The PDK used here is ASAP7 with modified .lib files: the timing, capacitance and power values were changed, while the .lef, .gds and wire RC files are unchanged. All results below are for the modified .lib, and differ from what the original PDK gives.

[src/rtl/minmax_stream_reducer.sv]
// -----------------------------------------------------------------------------
// minmax_stream_reducer
//
// Purpose:
//   Multi-cycle stream reduction unit. After a start pulse it accepts `count`
//   operands over a valid/ready handshake and reports the minimum and maximum
//   sample together with the 0-based index of each. Comparison is signed or
//   unsigned as selected by sign_ctrl, which is latched at start. Results are
//   held in DONE until the consumer accepts them. They remain on the outputs
//   after that, until the first sample of the next reduction overwrites them.
//
// Optional feature (compile-time macro MINMAX_ABORT_EN):
//   Adds an `abort` input and an `aborted` status output. When abort is high
//   in ACCUM, the unit terminates early. A transfer in the same cycle is
//   accepted first.
//
// Ports:
//   clk        in   system clock, rising edge
//   rst_n      in   synchronous active-low reset
//   start      in   begin a reduction (sampled only in IDLE)
//   count      in   [CNT_W]  number of samples, latched on start
//   sign_ctrl  in   0 = unsigned compare, 1 = signed compare, latched on start
//   in_valid   in   in_data valid
//   in_ready   out  unit accepts in_data this cycle (high in ACCUM)
//   in_data    in   [DATA_W] sample
//   out_valid  out  results valid and held (high in DONE)
//   out_ready  in   consumer accepts results
//   min_val    out  [DATA_W] minimum sample
//   max_val    out  [DATA_W] maximum sample
//   min_idx    out  [CNT_W]  index of the minimum
//   max_idx    out  [CNT_W]  index of the maximum
//   busy       out  high in ACCUM or DONE
//   abort      in   (MINMAX_ABORT_EN only) terminate the reduction early
//   aborted    out  (MINMAX_ABORT_EN only) last reduction was aborted
// -----------------------------------------------------------------------------
module minmax_stream_reducer #(
    parameter int DATA_W = 32,
    parameter int CNT_W  = 16
) (
    input  logic              clk,
    input  logic              rst_n,
    input  logic              start,
    input  logic [CNT_W-1:0]  count,
    input  logic              sign_ctrl,
    input  logic              in_valid,
    output logic              in_ready,
    input  logic [DATA_W-1:0] in_data,
    output logic              out_valid,
    input  logic              out_ready,
    output logic [DATA_W-1:0] min_val,
    output logic [DATA_W-1:0] max_val,
    output logic [CNT_W-1:0]  min_idx,
    output logic [CNT_W-1:0]  max_idx,
    output logic              busy
`ifdef MINMAX_ABORT_EN
    ,
    input  logic              abort,
    output logic              aborted
`endif
);

    typedef enum logic [1:0] {
        S_IDLE  = 2'd0,
        S_ACCUM = 2'd1,
        S_DONE  = 2'd2
    } state_t;

    state_t              state_q, state_d;
    logic [CNT_W-1:0]    cnt_q, cnt_d;
    logic [CNT_W-1:0]    len_q, len_d;
    logic                sign_q, sign_d;
    logic [DATA_W-1:0]   min_q, min_d;
    logic [DATA_W-1:0]   max_q, max_d;
    logic [CNT_W-1:0]    min_idx_q, min_idx_d;
    logic [CNT_W-1:0]    max_idx_q, max_idx_d;
`ifdef MINMAX_ABORT_EN
    logic                aborted_q, aborted_d;
`endif

    logic                xfer;
    logic                last_xfer;
    logic                start_ok;
    logic [CNT_W-1:0]    cnt_inc;

    // a < b under the selected interpretation (two's complement or magnitude)
    function automatic logic less_than(input logic [DATA_W-1:0] a,
                                       input logic [DATA_W-1:0] b,
                                       input logic              is_signed);
        logic signed [DATA_W-1:0] sa;
        logic signed [DATA_W-1:0] sb;
        sa = a;
        sb = b;
        return is_signed ? (sa < sb) : (a < b);
    endfunction

    // in_ready is decoded from state, so a transfer is simply in_valid in ACCUM
    assign xfer      = (state_q == S_ACCUM) && in_valid;
    assign cnt_inc   = cnt_q + 1'b1;
    // The counter never exceeds len-1 before this fires, so cnt_inc cannot wrap
    assign last_xfer = xfer && (cnt_inc == len_q);
    assign start_ok  = (state_q == S_IDLE) && start && (count != '0);

    // ---------------- state register ----------------
    always_ff @(posedge clk) begin
        if (!rst_n) begin
            state_q <= S_IDLE;
        end else begin
            state_q <= state_d;
        end
    end

    // ---------------- next-state logic ----------------
    always_comb begin
        state_d = state_q;
        unique case (state_q)
            S_IDLE: begin
                if (start_ok) begin
                    state_d = S_ACCUM;
                end
            end
            S_ACCUM: begin
                if (last_xfer) begin
                    state_d = S_DONE;
                end
`ifdef MINMAX_ABORT_EN
                if (abort) begin
                    state_d = S_DONE;
                end
`endif
            end
            S_DONE: begin
                if (out_ready) begin
                    state_d = S_IDLE;
                end
            end
            default: state_d = S_IDLE;
        endcase
    end

    // ---------------- state-decoded outputs ----------------
    always_comb begin
        in_ready  = 1'b0;
        out_valid = 1'b0;
        busy      = 1'b0;
        unique case (state_q)
            S_ACCUM: begin
                in_ready = 1'b1;
                busy     = 1'b1;
            end
            S_DONE: begin
                out_valid = 1'b1;
                busy      = 1'b1;
            end
            default: ;
        endcase
    end

    // ---------------- reduction datapath ----------------
    always_comb begin
        cnt_d     = cnt_q;
        len_d     = len_q;
        sign_d    = sign_q;
        min_d     = min_q;
        max_d     = max_q;
        min_idx_d = min_idx_q;
        max_idx_d = max_idx_q;
`ifdef MINMAX_ABORT_EN
        aborted_d = aborted_q;
`endif

        if (start_ok) begin
            len_d  = count;
            sign_d = sign_ctrl;
            cnt_d  = '0;
`ifdef MINMAX_ABORT_EN
            aborted_d = 1'b0;
`endif
        end

        if (xfer) begin
            cnt_d = cnt_inc;
            if (cnt_q == '0) begin
                // The first sample seeds both extremes
                min_d     = in_data;
                max_d     = in_data;
                min_idx_d = '0;
                max_idx_d = '0;
            end else begin
                // Strict compares keep the earliest index on ties
                if (less_than(in_data, min_q, sign_q)) begin
                    min_d     = in_data;
                    min_idx_d = cnt_q;
                end
                if (less_than(max_q, in_data, sign_q)) begin
                    max_d     = in_data;
                    max_idx_d = cnt_q;
                end
            end
        end

`ifdef MINMAX_ABORT_EN
        if ((state_q == S_ACCUM) && abort) begin
            aborted_d = 1'b1;
            // With nothing accepted, the held results are from an earlier
            // run, so clear them rather than report stale values.
            if (!xfer && (cnt_q == '0)) begin
                min_d     = '0;
                max_d     = '0;
                min_idx_d = '0;
                max_idx_d = '0;
            end
        end
`endif
    end

    always_ff @(posedge clk) begin
        if (!rst_n) begin
            cnt_q     <= '0;
            len_q     <= '0;
            sign_q    <= 1'b0;
            min_q     <= '0;
            max_q     <= '0;
            min_idx_q <= '0;
            max_idx_q <= '0;
`ifdef MINMAX_ABORT_EN
            aborted_q <= 1'b0;
`endif
        end else begin
            cnt_q     <= cnt_d;
            len_q     <= len_d;
            sign_q    <= sign_d;
            min_q     <= min_d;
            max_q     <= max_d;
            min_idx_q <= min_idx_d;
            max_idx_q <= max_idx_d;
`ifdef MINMAX_ABORT_EN
            aborted_q <= aborted_d;
`endif
        end
    end

    assign min_val = min_q;
    assign max_val = max_q;
    assign min_idx = min_idx_q;
    assign max_idx = max_idx_q;
`ifdef MINMAX_ABORT_EN
    assign aborted = aborted_q;
`endif

endmodule

[config.mk]
export PLATFORM = asap7
export DESIGN_NAME = minmax_stream_reducer
export DESIGN_NICKNAME = d
export VERILOG_FILES = /design/src/rtl/minmax_stream_reducer.sv
export SDC_FILE = /design/constraint.sdc
export NUM_CORES = 1
export LEC_CHECK = 0
export BUFFER_PORTS_ARGS = -buffer_cell BUFx2_ASAP7_75t_R
export CELL_PAD_IN_SITES_DETAIL_PLACEMENT = 1
export CELL_PAD_IN_SITES_GLOBAL_PLACEMENT = 1
export CORE_ASPECT_RATIO = 0.9
export CORE_MARGIN = 1.2
export CORE_UTILIZATION = 30
export CORNER = WC
export CTS_CLUSTER_SIZE = 14
export DETAILED_ROUTE_END_ITERATION = 12
export PLACE_DENSITY = 0.63
export SYNTH_ARGS = -nofsm -noshare
export SYNTH_HDL_FRONTEND = slang
export SYNTH_SLANG_ARGS = --single-unit
export WC_NLDM_LIB_FILES = /design/modified/asap7sc7p5t_AO_RVT_SS_nldm_211120.lib /design/modified/asap7sc7p5t_INVBUF_RVT_SS_nldm_220122.lib /design/modified/asap7sc7p5t_OA_RVT_SS_nldm_211120.lib /design/modified/asap7sc7p5t_SIMPLE_RVT_SS_nldm_211120.lib /design/modified/asap7sc7p5t_SEQ_RVT_SS_nldm_220123.lib
[constraint.sdc]
# times in ps, capacitances in fF
create_clock -name clk -period 640 [get_ports clk]
set_input_delay 128 -clock clk [delete_from_list [all_inputs] [get_ports clk]]
set_output_delay 128 -clock clk [all_outputs]
set_load 3 [all_outputs]
[asap7_excerpts/config.mk]
# From asap7/config.mk (excerpt)
# The design's config.mk overrides what is set with ?=.
export DONT_USE_CELLS          = *x1p*_ASAP7* *xp*_ASAP7*
export DONT_USE_CELLS          += SDF* ICG*
export PLACE_DENSITY ?= 0.60
export MIN_ROUTING_LAYER       ?= M2
export MIN_CLK_ROUTING_LAYER   ?= M4
export MAX_ROUTING_LAYER       ?= M7
[asap7_excerpts/tech.lef]
# From asap7/lef/asap7_tech_1x_201209.lef (excerpt)
LAYER M1
  TYPE ROUTING ;
  DIRECTION VERTICAL ;
  PITCH 0.036 ;
  WIDTH 0.018 ;
END M1
LAYER M2
  TYPE ROUTING ;
  DIRECTION HORIZONTAL ;
  WIDTH 0.018 ;
  PITCH 0.045 0.036 ;
END M2
LAYER M3
  TYPE ROUTING ;
  DIRECTION VERTICAL ;
  PITCH 0.036 ;
  WIDTH 0.018 ;
END M3
LAYER M4
  TYPE ROUTING ;
  DIRECTION HORIZONTAL ;
  PITCH 0.048 ;
  WIDTH 0.024 ;
END M4
LAYER M5
  TYPE ROUTING ;
  DIRECTION VERTICAL ;
  PITCH 0.048 ;
  WIDTH 0.024 ;
END M5
LAYER M6
  TYPE ROUTING ;
  DIRECTION HORIZONTAL ;
  PITCH 0.064 ;
  WIDTH 0.032 ;
END M6
LAYER M7
  TYPE ROUTING ;
  DIRECTION VERTICAL ;
  PITCH 0.064 ;
  WIDTH 0.032 ;
  TYPE ROUTING ;
  DIRECTION VERTICAL ;
END M7
# From asap7/lef/asap7sc7p5t_28_R_1x_220121a.lef (excerpt)
SITE asap7sc7p5t
  CLASS CORE ;
  SIZE 0.054 BY 0.270 ;
END asap7sc7p5t
[asap7_excerpts/setRC.tcl]
# From asap7/setRC.tcl (excerpt)
# kohm/um and fF/um, for estimates until the routed wires are extracted.
set_layer_rc -layer M2 -resistance 4.62311E-02 -capacitance 1.84542E-01
set_layer_rc -layer M3 -resistance 3.63251E-02 -capacitance 1.53955E-01
set_layer_rc -layer M4 -resistance 2.03083E-02 -capacitance 1.89434E-01
set_layer_rc -layer M5 -resistance 1.93005E-02 -capacitance 1.71593E-01
set_layer_rc -layer M6 -resistance 1.18619E-02 -capacitance 1.76146E-01
set_layer_rc -layer M7 -resistance 1.25311E-02 -capacitance 1.47030E-01
set_wire_rc -signal -resistance 3.23151E-02 -capacitance 1.73323E-01
set_wire_rc -clock -resistance 5.13971E-02 -capacitance 1.44549E-01
[asap7_excerpts/modified/cells.lib]
/* Modified .lib (not the original ASAP7 values) */
/* Excerpt of the modified library that the flow read. It holds, for a selection of cell families,
   the type with the most instances after synthesis of run 1. Some cells of the worst setup path
   after layout of run 1 are included. Some of that path's arcs have their delay table, with only
   the index points near the path's slews and loads. Where several tables fit an arc's edges, the
   slowest sets its delay; tables that set no delay on this path are left out. Further tables are
   examples, with their first few index points only. All files have the units and conditions of the
   first. Other cells, attributes and tables are omitted. */
/* /design/modified/asap7sc7p5t_AO_RVT_SS_nldm_211120.lib (modified) */
library (asap7sc7p5t_AO_RVT_SS_nldm_211120) {
  delay_model : table_lookup;
  capacitive_load_unit (1,ff);
  leakage_power_unit : "1pW";
  time_unit : "1ps";
  voltage_unit : "1V";
  nom_voltage : 0.63;
  lu_table_template (delay_template_7x7_x1) {
    variable_1 : input_net_transition;
    variable_2 : total_output_net_capacitance;
  }
  power_lut_template (power_template_7x7_x1) {
    variable_1 : input_transition_time;
    variable_2 : total_output_net_capacitance;
  }
  cell (AO31x2_ASAP7_75t_R) {
    area : 0.23328;
    leakage_power () {
      value : 5001.03;
    }
    pin (Y) {
      direction : output;
      function : "(A1 * A2 * A3) + (B)";
      max_capacitance : 92.16;
      internal_power () {
        related_pin : "B";
        when : "(!A1 * !A2 * !A3)";
        rise_power (power_template_7x7_x1) {
          index_1 ("5, 10, 20");
          index_2 ("1.44, 2.88, 5.76");
          values ( \
            "0.0649809, 0.068244, 0.0714593", \
            "0.0619894, 0.0653664, 0.0684118", \
            "0.0584595, 0.0613014, 0.0644122" \
          );
        }
      }
    }
    pin (A1) {
      direction : input;
      capacitance : 1.09659;
    }
    pin (A2) {
      direction : input;
      capacitance : 1.01887;
    }
    pin (A3) {
      direction : input;
      capacitance : 1.00888;
    }
    pin (B) {
      direction : input;
      capacitance : 0.919365;
    }
  }
  cell (AOI211x1_ASAP7_75t_R) {
    area : 0.17496;
    pin (Y) {
      direction : output;
      function : "(!A1 * !B * !C) + (!A2 * !B * !C)";
      max_capacitance : 46.08;
      timing () {
        related_pin : "C";
        timing_sense : negative_unate;
        timing_type : combinational;
        when : "(!A1 * A2 * !B)";
        cell_rise (delay_template_7x7_x1) {
          index_1 ("10, 20");
          index_2 ("2.88, 5.76");
          values ( \
            "33.9451, 56.914", \
            "36.1316, 59.2325" \
          );
        }
      }
    }
    pin (A1) {
      direction : input;
      capacitance : 0.813982;
    }
    pin (A2) {
      direction : input;
      capacitance : 0.901862;
    }
    pin (B) {
      direction : input;
      capacitance : 0.877524;
    }
    pin (C) {
      direction : input;
      capacitance : 0.967718;
    }
  }
  cell (AOI21x1_ASAP7_75t_R) {
    area : 0.11664;
    pin (Y) {
      direction : output;
      function : "(!A1 * !B) + (!A2 * !B)";
      max_capacitance : 23.04;
      timing () {
        related_pin : "A1";
        timing_sense : negative_unate;
        timing_type : combinational;
        cell_fall (delay_template_7x7_x1) {
          index_1 ("40, 80");
          index_2 ("2.88, 5.76");
          values ( \
            "27.3864, 38.0496", \
            "36.5331, 49.5784" \
          );
        }
      }
    }
    pin (A1) {
      direction : input;
      capacitance : 1.10151;
    }
    pin (A2) {
      direction : input;
      capacitance : 0.947327;
    }
    pin (B) {
      direction : input;
      capacitance : 1.14099;
    }
  }
}
/* /design/modified/asap7sc7p5t_INVBUF_RVT_SS_nldm_220122.lib (modified) */
library (asap7sc7p5t_INVBUF_RVT_SS_nldm_211120) {
  lu_table_template (delay_template_7x7_x1) {
    variable_1 : input_net_transition;
    variable_2 : total_output_net_capacitance;
  }
  cell (BUFx2_ASAP7_75t_R) {
    area : 0.0729;
    leakage_power () {
      value : 2527.11;
    }
    pin (Y) {
      direction : output;
      function : "A";
      max_capacitance : 92.16;
    }
    pin (A) {
      direction : input;
      capacitance : 0.481175;
    }
  }
  cell (BUFx3_ASAP7_75t_R) {
    area : 0.08748;
    pin (Y) {
      direction : output;
      function : "A";
      max_capacitance : 92.16;
      timing () {
        related_pin : "A";
        timing_sense : positive_unate;
        timing_type : combinational;
        cell_rise (delay_template_7x7_x1) {
          index_1 ("80, 160");
          index_2 ("5.76, 11.52, 23.04, 46.08");
          values ( \
            "49.4348, 61.0248, 83.5528, 128.461", \
            "62.2619, 73.8022, 96.4518, 141.162" \
          );
        }
      }
    }
    pin (A) {
      direction : input;
      capacitance : 0.558322;
    }
  }
  cell (INVx1_ASAP7_75t_R) {
    area : 0.04374;
    leakage_power () {
      value : 1230.45;
    }
    pin (Y) {
      direction : output;
      function : "!A";
      max_capacitance : 46.08;
      timing () {
        related_pin : "A";
        timing_sense : negative_unate;
        timing_type : combinational;
        cell_rise (delay_template_7x7_x1) {
          index_1 ("5, 10, 20");
          index_2 ("0.72, 1.44, 2.88");
          values ( \
            "10.4328, 15.3545, 25.0726", \
            "12.2908, 17.2464, 26.9757", \
            "15.9705, 21.0302, 30.7814" \
          );
        }
      }
    }
    pin (A) {
      direction : input;
      capacitance : 0.665581;
    }
  }
}
/* /design/modified/asap7sc7p5t_OA_RVT_SS_nldm_211120.lib (modified) */
library (asap7sc7p5t_OA_RVT_SS_nldm_211120) {
  lu_table_template (delay_template_7x7_x1) {
    variable_1 : input_net_transition;
    variable_2 : total_output_net_capacitance;
  }
  power_lut_template (power_template_7x7_x1) {
    variable_1 : input_transition_time;
    variable_2 : total_output_net_capacitance;
  }
  cell (OA211x2_ASAP7_75t_R) {
    area : 0.11664;
    leakage_power () {
      value : 3007.92;
    }
    pin (Y) {
      direction : output;
      function : "(A1 * B * C) + (A2 * B * C)";
      max_capacitance : 92.16;
      timing () {
        related_pin : "B";
        timing_sense : positive_unate;
        timing_type : combinational;
        when : "(A1 * A2 * C)";
        cell_fall (delay_template_7x7_x1) {
          index_1 ("20, 40, 80, 160");
          index_2 ("1.44, 2.88");
          values ( \
            "37.9972, 42.1042", \
            "42.6333, 46.7375", \
            "52.6662, 56.6619", \
            "69.6597, 74.056" \
          );
        }
      }
      timing () {
        related_pin : "B";
        timing_sense : positive_unate;
        timing_type : combinational;
        when : "(A1 * !A2 * C)";
        cell_rise (delay_template_7x7_x1) {
          index_1 ("10, 20");
          index_2 ("1.44, 2.88");
          values ( \
            "26.5709, 30.8757", \
            "28.315, 32.6154" \
          );
        }
      }
      internal_power () {
        related_pin : "C";
        when : "(!A1 * A2 * B)";
        rise_power (power_template_7x7_x1) {
          index_1 ("5, 10, 20");
          index_2 ("1.44, 2.88");
          values ( \
            "0.0764281, 0.078431", \
            "0.0760688, 0.0780775", \
            "0.075436, 0.0776042" \
          );
        }
      }
    }
    pin (A1) {
      direction : input;
      capacitance : 0.443468;
    }
    pin (A2) {
      direction : input;
      capacitance : 0.471775;
    }
    pin (B) {
      direction : input;
      capacitance : 0.357643;
    }
    pin (C) {
      direction : input;
      capacitance : 0.367653;
    }
  }
}
/* /design/modified/asap7sc7p5t_SIMPLE_RVT_SS_nldm_211120.lib (modified) */
library (asap7sc7p5t_SIMPLE_RVT_SS_nldm_211120) {
  lu_table_template (delay_template_7x7_x1) {
    variable_1 : input_net_transition;
    variable_2 : total_output_net_capacitance;
  }
  cell (AND2x2_ASAP7_75t_R) {
    area : 0.08748;
    leakage_power () {
      value : 2032.61;
    }
    pin (Y) {
      direction : output;
      function : "(A * B)";
      max_capacitance : 92.16;
    }
    pin (A) {
      direction : input;
      capacitance : 0.474346;
    }
    pin (B) {
      direction : input;
      capacitance : 0.519811;
    }
  }
  cell (AND4x1_ASAP7_75t_R) {
    area : 0.10206;
    pin (Y) {
      direction : output;
      function : "(A * B * C * D)";
      max_capacitance : 46.08;
      timing () {
        related_pin : "D";
        timing_sense : positive_unate;
        timing_type : combinational;
        cell_rise (delay_template_7x7_x1) {
          index_1 ("40, 80, 160, 320");
          index_2 ("0.72, 1.44, 2.88");
          values ( \
            "50.7867, 57.4005, 68.5703", \
            "56.2927, 63.1327, 74.5086", \
            "64.9092, 71.8852, 83.6369", \
            "77.7364, 85.3168, 97.5156" \
          );
        }
      }
    }
    pin (A) {
      direction : input;
      capacitance : 0.586245;
    }
    pin (B) {
      direction : input;
      capacitance : 0.541597;
    }
    pin (C) {
      direction : input;
      capacitance : 0.537748;
    }
    pin (D) {
      direction : input;
      capacitance : 0.55807;
    }
  }
  cell (MAJx2_ASAP7_75t_R) {
    area : 0.13122;
    leakage_power () {
      value : 2771.37;
    }
    pin (Y) {
      direction : output;
      function : "(A * B) + (A * C) + (B * C)";
      max_capacitance : 92.16;
      timing () {
        related_pin : "A";
        timing_sense : positive_unate;
        timing_type : combinational;
        cell_rise (delay_template_7x7_x1) {
          index_1 ("5, 10");
          index_2 ("1.44, 2.88, 5.76");
          values ( \
            "23.4654, 27.8236, 35.3708", \
            "24.5942, 28.9403, 36.4967" \
          );
        }
      }
    }
    pin (A) {
      direction : input;
      capacitance : 0.472498;
    }
    pin (B) {
      direction : input;
      capacitance : 0.889296;
    }
    pin (C) {
      direction : input;
      capacitance : 0.750228;
    }
  }
  cell (NAND2x1_ASAP7_75t_R) {
    area : 0.08748;
    leakage_power () {
      value : 1315.67;
    }
    pin (Y) {
      direction : output;
      function : "(!A) + (!B)";
      max_capacitance : 46.08;
      timing () {
        related_pin : "A";
        timing_sense : negative_unate;
        timing_type : combinational;
        cell_rise (delay_template_7x7_x1) {
          index_1 ("5, 10, 20");
          index_2 ("0.72, 1.44, 2.88");
          values ( \
            "11.6241, 15.3099, 22.5263", \
            "12.9009, 16.6184, 23.8647", \
            "15.6481, 19.343, 26.5896" \
          );
        }
      }
    }
    pin (A) {
      direction : input;
      capacitance : 0.804662;
    }
    pin (B) {
      direction : input;
      capacitance : 0.804266;
    }
  }
  cell (NOR2x1_ASAP7_75t_R) {
    area : 0.08748;
    leakage_power () {
      value : 1487.78;
    }
    pin (Y) {
      direction : output;
      function : "(!A * !B)";
      max_capacitance : 46.08;
      timing () {
        related_pin : "A";
        timing_sense : negative_unate;
        timing_type : combinational;
        cell_rise (delay_template_7x7_x1) {
          index_1 ("5, 10");
          index_2 ("0.72, 1.44, 2.88");
          values ( \
            "9.06405, 12.0866, 18.0658", \
            "10.1249, 13.1699, 19.1736" \
          );
        }
      }
    }
    pin (A) {
      direction : input;
      capacitance : 1.08124;
    }
    pin (B) {
      direction : input;
      capacitance : 1.099;
    }
  }
  cell (OR2x2_ASAP7_75t_R) {
    area : 0.08748;
    leakage_power () {
      value : 1537.39;
    }
    pin (Y) {
      direction : output;
      function : "(A) + (B)";
      max_capacitance : 92.16;
      timing () {
        related_pin : "A";
        timing_sense : positive_unate;
        timing_type : combinational;
        cell_rise (delay_template_7x7_x1) {
          index_1 ("5, 10");
          index_2 ("1.44, 2.88, 5.76");
          values ( \
            "18.5533, 22.3272, 29.1577", \
            "19.8926, 23.6629, 30.5149" \
          );
        }
      }
    }
    pin (A) {
      direction : input;
      capacitance : 0.463573;
    }
    pin (B) {
      direction : input;
      capacitance : 0.477085;
    }
  }
  cell (XOR2x2_ASAP7_75t_R) {
    area : 0.16038;
    leakage_power () {
      value : 3357.36;
    }
    pin (Y) {
      direction : output;
      function : "(A * !B) + (!A * B)";
      max_capacitance : 92.16;
      timing () {
        related_pin : "A";
        timing_sense : positive_unate;
        timing_type : combinational;
        when : "!B";
        cell_rise (delay_template_7x7_x1) {
          index_1 ("5, 10, 20");
          index_2 ("1.44, 2.88");
          values ( \
            "20.0859, 23.7985", \
            "20.9716, 24.6762", \
            "22.4973, 26.2018" \
          );
        }
      }
    }
    pin (A) {
      direction : input;
      capacitance : 0.711694;
    }
    pin (B) {
      direction : input;
      capacitance : 0.756971;
    }
  }
}
/* /design/modified/asap7sc7p5t_SEQ_RVT_SS_nldm_220123.lib (modified) */
library (asap7sc7p5t_SEQ_RVT_SS_nldm_220123) {
  lu_table_template (delay_template_7x7) {
    variable_1 : input_net_transition;
    variable_2 : total_output_net_capacitance;
  }
  power_lut_template (passive_power_template_7x1) {
    variable_1 : input_transition_time;
  }
  cell (DFFHQNx1_ASAP7_75t_R) {
    area : 0.2916;
    leakage_power () {
      value : 4879.77;
    }
    pin (QN) {
      direction : output;
      function : "IQN";
      max_capacitance : 46.08;
      timing () {
        related_pin : "CLK";
        timing_sense : non_unate;
        timing_type : rising_edge;
        cell_rise (delay_template_7x7) {
          index_1 ("5, 10, 20");
          index_2 ("2.88, 5.76, 11.52");
          values ( \
            "92.6087, 114.564, 154.083", \
            "94.4887, 116.44, 155.963", \
            "98.3061, 120.267, 159.78" \
          );
        }
      }
    }
    pin (CLK) {
      direction : input;
      capacitance : 0.504701;
      internal_power () {
        when : "(!D * !QN)";
        fall_power (passive_power_template_7x1) {
          index_1 ("5, 10");
          values ( \
            "0.428737, 0.426739" \
          );
        }
      }
    }
    pin (D) {
      direction : input;
      capacitance : 0.59294;
    }
    ff (IQN,IQNN) {
      clocked_on : "CLK";
      next_state : "!D";
    }
  }
}
The following results are with the modified .lib, not the original.
Cells and area after synthesis of run 1, for the excerpt's cell types
instances and area
  library cell                   count  area (um^2)
  INVx1                          133    5.817
  DFFHQNx1                       131    38.200
  BUFx2                          92     6.707
  OA211x2                        82     9.564
  AO31x2                         48     11.197
  NAND2x1                        45     3.937
  XOR2x2                         41     6.576
  BUFx3                          41     3.587
  AND2x2                         40     3.499
  NOR2x1                         33     2.887
  OR2x2                          19     1.662
  AOI21x1                        16     1.866
  AND4x1                         13     1.327
  MAJx2                          8      1.050
  AOI211x1                       3      0.525
  types not in the excerpt (25)  208    29.510
  total                          953    127.910

Worst setup path after layout of run 1, arc by arc
Extracted parasitics: loads include the wires, and delays are computed at the effective capacitance, not at the whole load.

start of the path
  kind = register -> register
  launch clock arrival = 99.3 ps

arc by arc
  library cell  timing arc  edges         input wire delay (ps)  slew at the input (ps)  load capacitance (fF)  cell delay (ps)  arrival at the output (ps)
  DFFHQNx1      CLK -> QN   rise -> rise  0.0                    16.6                    5.23                   114.7            214.0
  AND4x1        D -> Y      rise -> rise  0.4                    96.7                    0.54                   56.4             270.9
  AND5x1        E -> Y      rise -> rise  0.0                    21.8                    3.01                   78.4             349.3
  AOI21x1       A1 -> Y     rise -> fall  0.8                    59.9                    3.79                   35.4             385.5
  OA211x2       B -> Y      fall -> fall  0.7                    44.3                    1.53                   43.9             430.1
  AOI211x1      C -> Y      fall -> rise  0.3                    16.3                    4.81                   50.4             480.8
  BUFx3         A -> Y      rise -> rise  0.3                    99.5                    17.28                  71.1             552.2
  AO31x2        A3 -> Y     rise -> rise  7.9                    90.7                    0.55                   34.6             594.7
  OA211x2       B -> Y      rise -> rise  0.1                    13.4                    0.67                   24.9             619.7

end of the path
  arrival time = 619.7 ps
  data required time = 716.6 ps
  path slack = 96.9 ps

The following results are with the modified .lib, not the original.
==> results of run 1 <==
==> final timing paths <==
path / startpoint / cells past startpoint / endpoint / slack [ps]
hold reg to reg: max_idx[4] / 1 / max_idx[4] / 90
setup reg to reg: cnt_q[14] / 8 / min_val[25] / 97
hold / removal: sign_ctrl / 2 / sign_q / 60
setup / recovery: cnt_q[14] / 8 / min_val[25] / 97
==> cells in the final DEF (no fill, tap or decap), drive strengths merged, types with 19 or more instances in the layout <==
| master | instances |
|---|---|
| NOR2 | 33 |
| NAND2 | 45 |
| OR2 | 19 |
| XOR2 | 41 |
| AND2 | 40 |
| BUF | 205 |
| OA211 | 82 |
| DFFHQN | 131 |
| XNOR2 | 19 |
| AOI221 | 48 |
| AO31 | 48 |
| INV | 140 |
==> metal layers <==
metal / track usage, % / share of wire, %
M2: 17.3 / 45
M4: 2.56 / 6.3
M7: 0 / 0
M3: 13.7 / 46
M6: 0 / 0
M5: 1.80 / 3.1
==> layout make-up <==
type                    instances  area [µm²]
repair buffers                180        14.1
multi-input cells             546        72.0
clock buffers                  25        7.13
well taps                     142        4.14
flip-flops and latches        131        38.2
fillers                      2277         274
clock inverters                 7       0.598
inverters                     133        5.86
==> cells by family after synthesis <==
kind of cell / Yosys count / share of synthesized area [%]
buf+inv: 276 / 13.8
compound gates: 267 / 32.4
simple gates: 211 / 15.5
flops: 131 / 29.9
xor+xnor: 60 / 7.52
fa+ha+maj: 8 / 0.821
==> flip-flops by register name, indices dropped and copies added, names as in the netlist <==
name,count
cnt_q,16
len_q,16
max_idx,16
max_val,32
min_idx,16
min_val,32
sign_q,1
state_q,2
==> power groups by stage <==
stage | Combinational (W) | Clock, W | Sequential [W]
after floorplan | 0.0000942 | 0 | 0.000220
after global placement | 0.000113 | 0 | 0.000222
after detailed placement | 0.000114 | 0 | 0.000222
after CTS | 0.000114 | 0.000267 | 0.000218
after global routing | 0.000120 | 0.000274 | 0.000219
final | 0.000113 | 0.000264 | 0.000218
==> per-stage QoR <==
step	cells	util [%]	hold WS [ps]
final	1164	34.1	60.0
after global routing	1164	34.1	53.6
after CTS	1164	34.1	55.3
after detailed placement	1132	32.3	89.7
after global placement	1132	32.3	90.3
after floorplan	953	-	85.9
==> metrics.txt, run 1 <==
# TYPE chip_impl_metric gauge
chip_impl_info{name="critical_path.slowest_cell",value="DFFHQNx1_ASAP7_75t_R"} 1
chip_impl_metric{name="detail_route.drc_violations",unit=""} 0
chip_impl_metric{name="final_cell_area",unit="µm²"} 142
chip_impl_metric{name="clockPowerShare",unit="%"} 44.4
chip_impl_metric{name="die_width",unit="µm"} 24.2
chip_impl_info{name="path_cells",value="AND4x1, AND5x1, AOI21x1, OA211x2, AOI211x1, BUFx3, AO31x2, OA211x2"} 1
chip_impl_metric{name="crit_buf_inv",unit=""} 1
chip_impl_metric{name="crit_fanout",unit=""} 14
chip_impl_metric{name="total_leakage_power",unit="nW"} 2460
chip_impl_info{name="cts.root.buffer_cell",value="BUFx8_ASAP7_75t_R"} 1
chip_impl_metric{name="dr_total_vias",unit=""} 8866
chip_impl_metric{name="drive_above_1_share",unit="%"} 48.9
chip_impl_metric{name="max_freq",unit="MHz"} 1840
chip_impl_metric{name="overflow",unit=""} 0
chip_impl_metric{name="syn_area",unit="µm²"} 128
chip_impl_metric{name="clk-insertion-delay-late",unit="ps"} 101
chip_impl_metric{name="synth.yosys.warnings",unit=""} 1
chip_impl_metric{name="post_syn_instances",unit=""} 953
chip_impl_info{name="outcome",value="complete, no violations"} 1
chip_impl_metric{name="sequentialPowerShare",unit="%"} 36.6
chip_impl_metric{name="detailed_place.area",unit="µm²"} 134
chip_impl_metric{name="cp_data_required_time",unit="ps"} 717
chip_impl_metric{name="worst_ep_arrival_time",unit="ps"} 620
chip_impl_metric{name="clock_tree_buffer_depth",unit=""} 2
chip_impl_metric{name="dp_hpwl",unit="mm"} 2.36
chip_impl_info{name="worst_hold_path_type",value="primary input to flip-flop"} 1
chip_impl_info{name="rsz0062_at_grt",value="false"} 1
chip_impl_metric{name="layout-area-overhead-vs-synth",unit="%"} 11.0
chip_impl_metric{name="powerDensity",unit="nW/µm²"} 4190
chip_impl_metric{name="yosys_register_bits",unit=""} 131
chip_impl_metric{name="floorplan.die_area",unit="µm²"} 531
chip_impl_metric{name="totalWireLength",unit="mm"} 3.21
chip_impl_info{name="critical-path-top-delay-family",value="compound AO/OA/AOI/OAI gates"} 1
chip_impl_metric{name="finalHoldViolCount",unit=""} 0
chip_impl_metric{name="grt_start_max_net_pins",unit=""} 77
chip_impl_metric{name="clk_pin_slew",unit="ps"} 17
chip_impl_metric{name="floorplan.io_pins",unit=""} 153
chip_impl_metric{name="antenna-diode-count",unit=""} 0
chip_impl_metric{name="fp-row-count",unit=""} 71
chip_impl_metric{name="comb_power_share",unit="%"} 19.0
chip_impl_metric{name="final_critical_path_setup_slack",unit="ps"} 96.9
chip_impl_metric{name="synth_seq_area_share",unit="%"} 29.9
chip_impl_metric{name="first_pass_iters",unit=""} 4
chip_impl_metric{name="finalMaxSlewViolations",unit=""} 0
chip_impl_info{name="clock_tree_from_tritoncts",value="built"} 1
chip_impl_info{name="synth.most_common_cell",value="INVx1_ASAP7_75t_R"} 1
chip_impl_metric{name="synth_largest_type_area_fraction",unit="%"} 29.9
chip_impl_info{name="yosys-top-cells-count",value="INVx1_ASAP7_75t_R, DFFHQNx1_ASAP7_75t_R, BUFx2_ASAP7_75t_R"} 1
chip_impl_metric{name="clock-skew-final",unit="ps"} 8.51
chip_impl_info{name="synth.area.top_cells",value="DFFHQNx1_ASAP7_75t_R, AO31x2_ASAP7_75t_R, AOI221x1_ASAP7_75t_R, OA211x2_ASAP7_75t_R, BUFx2_ASAP7_75t_R"} 1
chip_impl_metric{name="routed_length_on_m2",unit="mm"} 1.45
chip_impl_metric{name="post-cts-setup-buffer-count",unit=""} 0
chip_impl_info{name="setup.worst_path.end_class",value="flip-flop"} 1
chip_impl_metric{name="htree_num_levels",unit=""} 4
chip_impl_metric{name="worst-slew-pin-transition",unit="ps"} 281
chip_impl_metric{name="m3WireLength",unit="mm"} 1.46
chip_impl_metric{name="synth_fp_nets",unit=""} 1007
chip_impl_metric{name="place_congestion",unit=""} 0.539
chip_impl_metric{name="detailedPlace.worstSlack",unit="ps"} 65.7
chip_impl_metric{name="finalSetupViolCount",unit=""} 0
chip_impl_info{name="worst_path_most_repeated_cell",value="OA211x2_ASAP7_75t_R"} 1
chip_impl_metric{name="place.port_buffers",unit=""} 152
chip_impl_metric{name="p_sw",unit="W"} 0.000182
chip_impl_metric{name="fin_total_pwr",unit="W"} 0.000594
chip_impl_metric{name="ctsResizeCount",unit=""} 0
chip_impl_metric{name="grt_usage",unit="%"} 7.26
chip_impl_metric{name="netSwitchingFraction",unit="%"} 30.6
chip_impl_metric{name="wire_length_of_the_first_global_routing_pass",unit="mm"} 4.87
chip_impl_metric{name="clock_sinks",unit=""} 131
chip_impl_metric{name="share_of_flip_flops_with_an_asynchronous_set_or_reset_after_synthesis",unit="%"} 0
chip_impl_metric{name="routed-wl-m4",unit="µm"} 204
chip_impl_metric{name="fin_nets",unit=""} 1063
chip_impl_metric{name="vdd_ir_drop_max",unit="µV"} 1780
chip_impl_metric{name="initial_core_utilization",unit="%"} 30.7
chip_impl_metric{name="slew-limit-headroom",unit="%"} 12.0
chip_impl_metric{name="final.setup.tns",unit="ps"} 0
chip_impl_metric{name="cts-hold-fix-buffers",unit=""} 0
chip_impl_metric{name="postSynthAreaPerCell",unit="µm²"} 0.134
chip_impl_info{name="kind_of_start_point_of_the_critical_path",value="flip-flop"} 1
chip_impl_metric{name="crit_path_max_incr_delay",unit="ps"} 115
chip_impl_metric{name="route.antenna.remaining_nets",unit=""} 0
chip_impl_info{name="ys.flop_type",value="DFFHQNx1_ASAP7_75t_R"} 1
chip_impl_info{name="cell_type_with_the_largest_total_area_after_synthesis",value="DFFHQNx1_ASAP7_75t_R"} 1
chip_impl_metric{name="p_int",unit="W"} 0.000410
chip_impl_metric{name="die_y",unit="µm"} 22.0
chip_impl_metric{name="synthDistinctLibCells",unit=""} 40
chip_impl_metric{name="initialDrtViolationCount",unit=""} 209
chip_impl_metric{name="period_minus_ws_final",unit="ps"} 543
chip_impl_metric{name="cap_viol_max_count",unit=""} 0
chip_impl_metric{name="wire_per_inst",unit="µm"} 2.76
chip_impl_metric{name="grt_pass1_vias",unit=""} 8564
chip_impl_info{name="critical_setup_path_kind",value="flip-flop to flip-flop"} 1
chip_impl_metric{name="period_utilization",unit="%"} 84.9
chip_impl_metric{name="numCtsBuffers",unit=""} 17
chip_impl_metric{name="coreArea",unit="µm²"} 416
chip_impl_metric{name="routed_via_density",unit=""} 7.62
Note: power is estimated with default switching activity, not from simulation.
==> run 2, diff against run 1 <==
Settings changed: ABC_AREA set to 1.
Clock period 640 ps to 570 ps, I/O delays scaled along.
The following results are with the modified .lib, not the original.
==> metrics.txt, run 2 <==
# TYPE chip_impl_metric gauge
chip_impl_metric{name="p_int",unit="W"} 0.000449
chip_impl_metric{name="synth.yosys.warnings",unit=""} 1
chip_impl_metric{name="clk-insertion-delay-late",unit="ps"} 105
chip_impl_metric{name="floorplan.die_area",unit="µm²"} 588
chip_impl_metric{name="grt_start_max_net_pins",unit=""} 55
chip_impl_metric{name="finalSetupViolCount",unit=""} 0
chip_impl_metric{name="final.setup.tns",unit="ps"} 0
chip_impl_info{name="synth.most_common_cell",value="INVx1_ASAP7_75t_R"} 1
chip_impl_info{name="rsz0062_at_grt",value="false"} 1
chip_impl_metric{name="crit_fanout",unit=""} 32
chip_impl_metric{name="clk_pin_slew",unit="ps"} 19
chip_impl_metric{name="multi_input_comb_area",unit="µm²"} 84.1
chip_impl_metric{name="numCtsBuffers",unit=""} 17
chip_impl_metric{name="slew-limit-headroom",unit="%"} 30.5
chip_impl_metric{name="coreArea",unit="µm²"} 471
chip_impl_metric{name="detail_route.drc_violations",unit=""} 0
chip_impl_metric{name="antenna-diode-count",unit=""} 0
chip_impl_metric{name="initial_core_utilization",unit="%"} 30.4
chip_impl_metric{name="vdd_ir_drop_max",unit="µV"} 1590
chip_impl_metric{name="cts-hold-fix-buffers",unit=""} 0
chip_impl_metric{name="fin_total_pwr",unit="W"} 0.000721
chip_impl_info{name="setup.worst_path.end_class",value="flip-flop"} 1
chip_impl_metric{name="wire_length_of_the_first_global_routing_pass",unit="mm"} 4.65
chip_impl_info{name="kind_of_start_point_of_the_critical_path",value="flip-flop"} 1
chip_impl_metric{name="post-cts-setup-buffer-count",unit=""} 0
chip_impl_metric{name="first_pass_iters",unit=""} 3
chip_impl_metric{name="worst_ep_arrival_time",unit="ps"} 563
chip_impl_metric{name="p_sw",unit="W"} 0.000269
chip_impl_metric{name="post_syn_instances",unit=""} 1212
chip_impl_metric{name="syn_area",unit="µm²"} 143
chip_impl_metric{name="floorplan.io_pins",unit=""} 153
chip_impl_metric{name="die_width",unit="µm"} 25.4
chip_impl_info{name="clock_tree_from_tritoncts",value="built"} 1
chip_impl_metric{name="cap_viol_max_count",unit=""} 0
chip_impl_metric{name="timing.hold.ws",unit="ps"} 31.8
chip_impl_metric{name="fp-row-count",unit=""} 76
chip_impl_metric{name="htree_num_levels",unit=""} 4
chip_impl_metric{name="crit_path_max_incr_delay",unit="ps"} 107
chip_impl_metric{name="routed_via_density",unit=""} 6.06
chip_impl_metric{name="clock_sinks",unit=""} 131
chip_impl_info{name="mostFrequentLayoutCell",value="INVx1_ASAP7_75t_R"} 1
chip_impl_metric{name="finalHoldViolCount",unit=""} 0
chip_impl_metric{name="finalMaxSlewViolations",unit=""} 0
chip_impl_info{name="cell_type_with_the_largest_total_area_after_synthesis",value="DFFHQNx1_ASAP7_75t_R"} 1
chip_impl_metric{name="powerDensity",unit="nW/µm²"} 4560
chip_impl_metric{name="fillers",unit=""} 2784
chip_impl_metric{name="crit_buf_inv",unit=""} 3
chip_impl_metric{name="max_freq",unit="MHz"} 2070
chip_impl_metric{name="postSynthAreaPerCell",unit="µm²"} 0.118
chip_impl_metric{name="synth_seq_area_share",unit="%"} 26.7
chip_impl_metric{name="routed_length_on_m2",unit="mm"} 1.31
chip_impl_metric{name="synth_largest_type_area_fraction",unit="%"} 26.7
chip_impl_metric{name="grt_usage",unit="%"} 6.31
chip_impl_metric{name="register_area",unit="µm²"} 38.2
chip_impl_info{name="yosys-top-cells-count",value="INVx1_ASAP7_75t_R, NAND2x1_ASAP7_75t_R, OAI21x1_ASAP7_75t_R"} 1
chip_impl_metric{name="dp_hpwl",unit="mm"} 2.29
chip_impl_metric{name="sequentialPowerShare",unit="%"} 34.9
chip_impl_metric{name="ctsResizeCount",unit=""} 0
chip_impl_info{name="critical_setup_path_kind",value="flip-flop to flip-flop"} 1
chip_impl_metric{name="die_y",unit="µm"} 23.1
chip_impl_metric{name="routed-wl-m4",unit="µm"} 139
chip_impl_metric{name="route.antenna.remaining_nets",unit=""} 0
chip_impl_info{name="final_cell_mix",value="INVx1_ASAP7_75t_R, NAND2x1_ASAP7_75t_R, BUFx2_ASAP7_75t_R"} 1
chip_impl_metric{name="synth_fp_nets",unit=""} 1266
chip_impl_metric{name="worst-slew-pin-transition",unit="ps"} 222
chip_impl_info{name="worst_hold_path_type",value="primary input to flip-flop"} 1
chip_impl_info{name="ys.flop_type",value="DFFHQNx1_ASAP7_75t_R"} 1
chip_impl_metric{name="period_minus_ws_final",unit="ps"} 483
chip_impl_metric{name="m3WireLength",unit="mm"} 1.37
chip_impl_info{name="synth.area.top_cells",value="DFFHQNx1_ASAP7_75t_R, NAND2x1_ASAP7_75t_R, OAI21x1_ASAP7_75t_R, NOR2x2_ASAP7_75t_R, INVx1_ASAP7_75t_R"} 1
chip_impl_metric{name="place.port_buffers",unit=""} 152
chip_impl_metric{name="yosys_register_bits",unit=""} 131
chip_impl_metric{name="wire_per_inst",unit="µm"} 1.98
chip_impl_metric{name="place_congestion",unit=""} 0.527
chip_impl_metric{name="overflow",unit=""} 0
chip_impl_metric{name="synthDistinctLibCells",unit=""} 32
chip_impl_info{name="outcome",value="complete, no violations"} 1
chip_impl_metric{name="clockPowerShare",unit="%"} 39.3
chip_impl_metric{name="share_of_flip_flops_with_an_asynchronous_set_or_reset_after_synthesis",unit="%"} 0
chip_impl_metric{name="period_utilization",unit="%"} 84.7
chip_impl_info{name="top_signal_layer_used",value="M5"} 1
chip_impl_metric{name="layout-area-overhead-vs-synth",unit="%"} 10.4
chip_impl_info{name="critical_path.slowest_cell",value="DFFHQNx1_ASAP7_75t_R"} 1
chip_impl_metric{name="drive_above_1_share",unit="%"} 31.2
chip_impl_metric{name="total_leakage_power",unit="nW"} 2610
chip_impl_metric{name="comb_power_share",unit="%"} 25.8
chip_impl_metric{name="dr_total_vias",unit=""} 8985
chip_impl_metric{name="grt_pass1_vias",unit=""} 8948
chip_impl_metric{name="totalWireLength",unit="mm"} 2.94
chip_impl_metric{name="clock_tree_buffer_depth",unit=""} 2
chip_impl_metric{name="netSwitchingFraction",unit="%"} 37.3
chip_impl_metric{name="fin_nets",unit=""} 1372
chip_impl_info{name="cts.root.buffer_cell",value="BUFx8_ASAP7_75t_R"} 1
chip_impl_info{name="critical-path-top-delay-family",value="simple AND/OR/NAND/NOR gates"} 1
chip_impl_metric{name="initialDrtViolationCount",unit=""} 117
chip_impl_metric{name="cp_data_required_time",unit="ps"} 650
chip_impl_metric{name="clock-skew-final",unit="ps"} 10.4
chip_impl_info{name="path_cells",value="INVx1, OR4x1, OR5x1, OAI21x1, OAI21x1, BUFx3, NAND2x1, INVx1, NOR2x2"} 1
run 2: area by class of cell:
type | instances | area share (%)
clock buffers | 21 | 3.84
clock inverters | 11 | 0.830
inverters | 261 | 7.37
multi-input cells | 744 | 53.2
flip-flops and latches | 131 | 24.2
well taps | 152 | 2.80
repair buffers | 163 | 7.81
run 2: routing by layer:
metal / vias up / GRT usage (%)
M3: 242 / 11.8
M7: - / 0
M1: 3788 / -
M5: 0 / 2.34
M2: 4843 / 14.7
M4: 112 / 2.05
M6: 0 / 0
run 2: cells by family (layout without fill, tap and decap cells):
logic type | after synthesis | in the layout | share of synthesized area [%]
xor+xnor | 76 | 76 | 8.65
compound gates | 232 | 232 | 18.8
fa+ha+maj | 3 | 3 | 0.275
buf+inv | 337 | 456 | 14.6
simple gates | 433 | 433 | 31.0
flops | 131 | 131 | 26.7
run 2: final timing paths:
| check | start | end | slack [ps] | depth (start not counted) |
|---|---|---|---|---|
| setup / recovery | cnt_q[0] | min_val[26] | 87 | 9 |
| hold / removal | count[12] | len_q[12] | 32 | 2 |
| setup reg to reg | cnt_q[0] | min_val[26] | 87 | 9 |
| hold reg to reg | max_idx[1] | max_idx[1] | 93 | 3 |
run 2: power by group through the flow:
stage               sequential (W)  clock [W]  combinational [W]
floorplan                 0.000254          0           0.000167
global placement          0.000257          0           0.000187
detailed placement        0.000258          0           0.000189
CTS                       0.000252   0.000291           0.000190
global route              0.000253   0.000299           0.000199
finish                    0.000252   0.000284           0.000186
run 2: worst reg2reg max path, delay by kind of cell (launching register included):
kind / cells / stage delay [ps]
AND/OR/NAND/NOR: 4 / 170
AO/OA/AOI/OAI: 2 / 29
buffers and inverters: 3 / 154
flip-flops: 1 / 107
run 2: through the flow:
step	setup slack [ps]	instance area [µm²]	utilization (%)	cells
after floorplan	134	143	-	1212
after global placement	74.3	151	32.0	1451
after detailed placement	62.6	151	32.0	1451
after CTS	81.0	158	33.6	1483
after global routing	60.2	158	33.6	1483
final	87.3	158	33.6	1483
==> run 3, diff against run 2 <==
Settings changed: ABC_AREA 1 to 0.
Clock period 570 ps to 480 ps, I/O delays scaled along.
The following results are with the modified .lib, not the original.
==> metrics.txt, run 3 (synthesis gave the netlist of run 1 again) <==
# TYPE chip_impl_metric gauge
chip_impl_metric{name="drive_above_1_share",unit="%"} 51.8
chip_impl_metric{name="first_pass_iters",unit=""} 2
chip_impl_metric{name="place.port_buffers",unit=""} 152
chip_impl_metric{name="detailedPlace.worstSlack",unit="ps"} -19.5
chip_impl_metric{name="numCtsBuffers",unit=""} 17
chip_impl_metric{name="htree_num_levels",unit=""} 4
chip_impl_info{name="critical_path.reg2reg.endpoint",value="min_idx[8]"} 1
chip_impl_metric{name="period_minus_ws_final",unit="ps"} 465
chip_impl_metric{name="hold-path-cell-count",unit=""} 2
chip_impl_metric{name="fp-row-count",unit=""} 71
chip_impl_info{name="setup.worst_path.end_class",value="flip-flop"} 1
chip_impl_metric{name="dp_hpwl",unit="mm"} 2.45
chip_impl_info{name="regToRegStartpoint",value="min_val[31]"} 1
chip_impl_metric{name="slew-limit-headroom",unit="%"} 61.4
chip_impl_info{name="rsz0062_at_grt",value="false"} 1
chip_impl_metric{name="worst_ep_arrival_time",unit="ps"} 541
chip_impl_metric{name="p_sw",unit="W"} 0.000246
chip_impl_info{name="worst_hold_path_type",value="primary input to flip-flop"} 1
chip_impl_metric{name="fillers",unit=""} 2275
chip_impl_metric{name="reg2regPathDepth",unit=""} 8
chip_impl_metric{name="wire_per_inst",unit="µm"} 2.66
chip_impl_metric{name="die_width",unit="µm"} 24.2
chip_impl_info{name="min_delay_worst_endpoint",value="len_q[11]"} 1
chip_impl_metric{name="routed_via_density",unit=""} 7.47
chip_impl_metric{name="overflow",unit=""} 0
chip_impl_metric{name="grt_start_max_net_pins",unit=""} 51
chip_impl_metric{name="clockPowerShare",unit="%"} 41.8
chip_impl_metric{name="route.antenna.remaining_nets",unit=""} 0
chip_impl_metric{name="finalHoldViolCount",unit=""} 0
chip_impl_metric{name="coreArea",unit="µm²"} 416
chip_impl_metric{name="sequentialPowerShare",unit="%"} 37.2
chip_impl_metric{name="period_utilization",unit="%"} 96.9
chip_impl_metric{name="clock_sinks",unit=""} 131
chip_impl_metric{name="floorplan.io_pins",unit=""} 153
chip_impl_info{name="worstHoldStart",value="count[11]"} 1
chip_impl_metric{name="worst-slew-pin-transition",unit="ps"} 124
chip_impl_metric{name="clk_pin_slew",unit="ps"} 18
chip_impl_metric{name="totalWireLength",unit="mm"} 3.26
chip_impl_info{name="critical_setup_path_kind",value="flip-flop to flip-flop"} 1
chip_impl_metric{name="place_congestion",unit=""} 0.549
chip_impl_metric{name="initial_core_utilization",unit="%"} 30.7
chip_impl_info{name="mostFrequentLayoutCell",value="BUFx2_ASAP7_75t_R"} 1
chip_impl_metric{name="comb_power_share",unit="%"} 21.0
chip_impl_metric{name="timing.hold.ws",unit="ps"} 28.1
chip_impl_metric{name="register_area",unit="µm²"} 38.2
chip_impl_metric{name="final_standard_cell_count_with_taps_included_and_fillers_excluded",unit=""} 1224
chip_impl_metric{name="finalSetupViolCount",unit=""} 0
chip_impl_metric{name="max_freq",unit="MHz"} 2150
chip_impl_metric{name="fin_nets",unit=""} 1123
chip_impl_metric{name="powerDensity",unit="nW/µm²"} 5250
chip_impl_metric{name="clk-insertion-delay-late",unit="ps"} 102
chip_impl_info{name="outcome",value="complete, no violations"} 1
chip_impl_metric{name="wire_length_of_the_first_global_routing_pass",unit="mm"} 4.92
chip_impl_metric{name="antenna-diode-count",unit=""} 0
chip_impl_metric{name="clock-skew-final",unit="ps"} 9.30
chip_impl_info{name="worstSetupStartpoint",value="min_val[31]"} 1
chip_impl_metric{name="grt_pass1_vias",unit=""} 8645
chip_impl_info{name="final_cell_mix",value="BUFx2_ASAP7_75t_R, INVx1_ASAP7_75t_R, DFFHQNx1_ASAP7_75t_R"} 1
chip_impl_metric{name="cp_data_required_time",unit="ps"} 556
chip_impl_metric{name="fin_total_pwr",unit="W"} 0.000774
chip_impl_metric{name="floorplan.die_area",unit="µm²"} 531
chip_impl_metric{name="post-route-util",unit="%"} 35.4
chip_impl_metric{name="vdd_ir_drop_max",unit="µV"} 2910
chip_impl_metric{name="dr_total_vias",unit=""} 9144
chip_impl_metric{name="final_critical_path_setup_slack",unit="ps"} 15.1
chip_impl_info{name="kind_of_start_point_of_the_critical_path",value="flip-flop"} 1
chip_impl_metric{name="layout-area-overhead-vs-synth",unit="%"} 15.3
chip_impl_metric{name="cap_viol_max_count",unit=""} 0
chip_impl_metric{name="netSwitchingFraction",unit="%"} 31.7
chip_impl_info{name="clock_tree_from_tritoncts",value="built"} 1
chip_impl_metric{name="dpl.cell_count",unit=""} 1190
chip_impl_metric{name="total_leakage_power",unit="nW"} 2630
chip_impl_metric{name="crit_fanout",unit=""} 28
chip_impl_info{name="cts.root.buffer_cell",value="BUFx8_ASAP7_75t_R"} 1
chip_impl_metric{name="reg2reg_slack",unit="ps"} 15
chip_impl_metric{name="multi_input_comb_area",unit="µm²"} 72.2
chip_impl_metric{name="die_y",unit="µm"} 22.0
chip_impl_metric{name="finalMaxSlewViolations",unit=""} 0
chip_impl_metric{name="clock_tree_buffer_depth",unit=""} 2
chip_impl_metric{name="initialDrtViolationCount",unit=""} 143
chip_impl_metric{name="p_int",unit="W"} 0.000526
chip_impl_metric{name="grt_usage",unit="%"} 7.35
chip_impl_metric{name="detail_route.drc_violations",unit=""} 0
-- run 3: changes by cell type in the layout (fill, tap and decap cells not counted), moves of 15 or more --
cell	delta
NAND2x1_ASAP7_75t_R	-147
OAI21x1_ASAP7_75t_R	-140
INVx1_ASAP7_75t_R	-112
OA211x2_ASAP7_75t_R	+82
NOR2x2_ASAP7_75t_R	-81
NOR2x1_ASAP7_75t_R	-71
BUFx3_ASAP7_75t_R	+59
AO31x2_ASAP7_75t_R	+48
AOI221x1_ASAP7_75t_R	+48
AND2x2_ASAP7_75t_R	+36
AOI21x1_ASAP7_75t_R	-28
AND3x1_ASAP7_75t_R	+16
AO21x1_ASAP7_75t_R	+16
OA21x2_ASAP7_75t_R	-15
-- run 3: per-stage QoR --
stage	TNS (ps)	cell area (µm²)
3_5_place_dp	-1402	140
5_1_grt	0	147
4_1_cts	0	147
2_1_floorplan	-282	128
6_report	0	147
3_3_place_gp	-1027	140
-- run 3: repair_timing --
| item | CTS | global route |
|---|---|---|
| setup buffers | 0 | 2 |
| hold buffers | 0 | 0 |
| endpoints found under the setup margin | 0 | 26 |
| gates resized for setup | 0 | 3 |
-- run 3: final cells by class --
cell class | instances | share of cell area, %
multi-input combinational | 546 | 48.9
sequential | 131 | 25.9
timing repair buffer | 240 | 13.7
clock buffer | 21 | 4.09
inverter | 133 | 3.97
tap | 142 | 2.81
clock inverter | 11 | 0.613
-- run 3: worst max path at each step --
stage	end	slack, ps	cells after the start
2_1_floorplan	min_val[8]	-14	10
3_3_place_gp	max_idx[11]	-13	9
3_5_place_dp	max_val[3]	-19	9
4_1_cts	min_val[18]	9	9
5_1_grt	min_idx[4]	2	8
6_report	min_idx[8]	15	8
-- run 3: worst max-delay path: stages, from the launching register on --
cell and delay (ps):
DFFHQNx1_ASAP7_75t_R 91, XOR2x2_ASAP7_75t_R 41, AND4x1_ASAP7_75t_R 63, AND4x1_ASAP7_75t_R 64, OA211x2_ASAP7_75t_R 32, OAI21x1_ASAP7_75t_R 20
NAND3x1_ASAP7_75t_R 33, BUFx6f_ASAP7_75t_R 44, OA211x2_ASAP7_75t_R 35
-- run 3: layer usage --
layer	track usage (%)	up-vias	wire length (µm)
M3	13.9	401	1480
M1	-	3499	-
M7	0	-	0
M6	0	0	0
M2	17.9	5145	1460
M4	2.29	99	216
M5	1.70	0	95
-- run 3: power groups by stage --
stage	combinational, W	sequential [W]	clock (W)
3_5_place_dp	0.000163	0.000294	0
4_1_cts	0.000164	0.000288	0.000328
6_report	0.000163	0.000288	0.000324
5_1_grt	0.000173	0.000289	0.000338
2_1_floorplan	0.000125	0.000293	0
3_3_place_gp	0.000161	0.000294	0
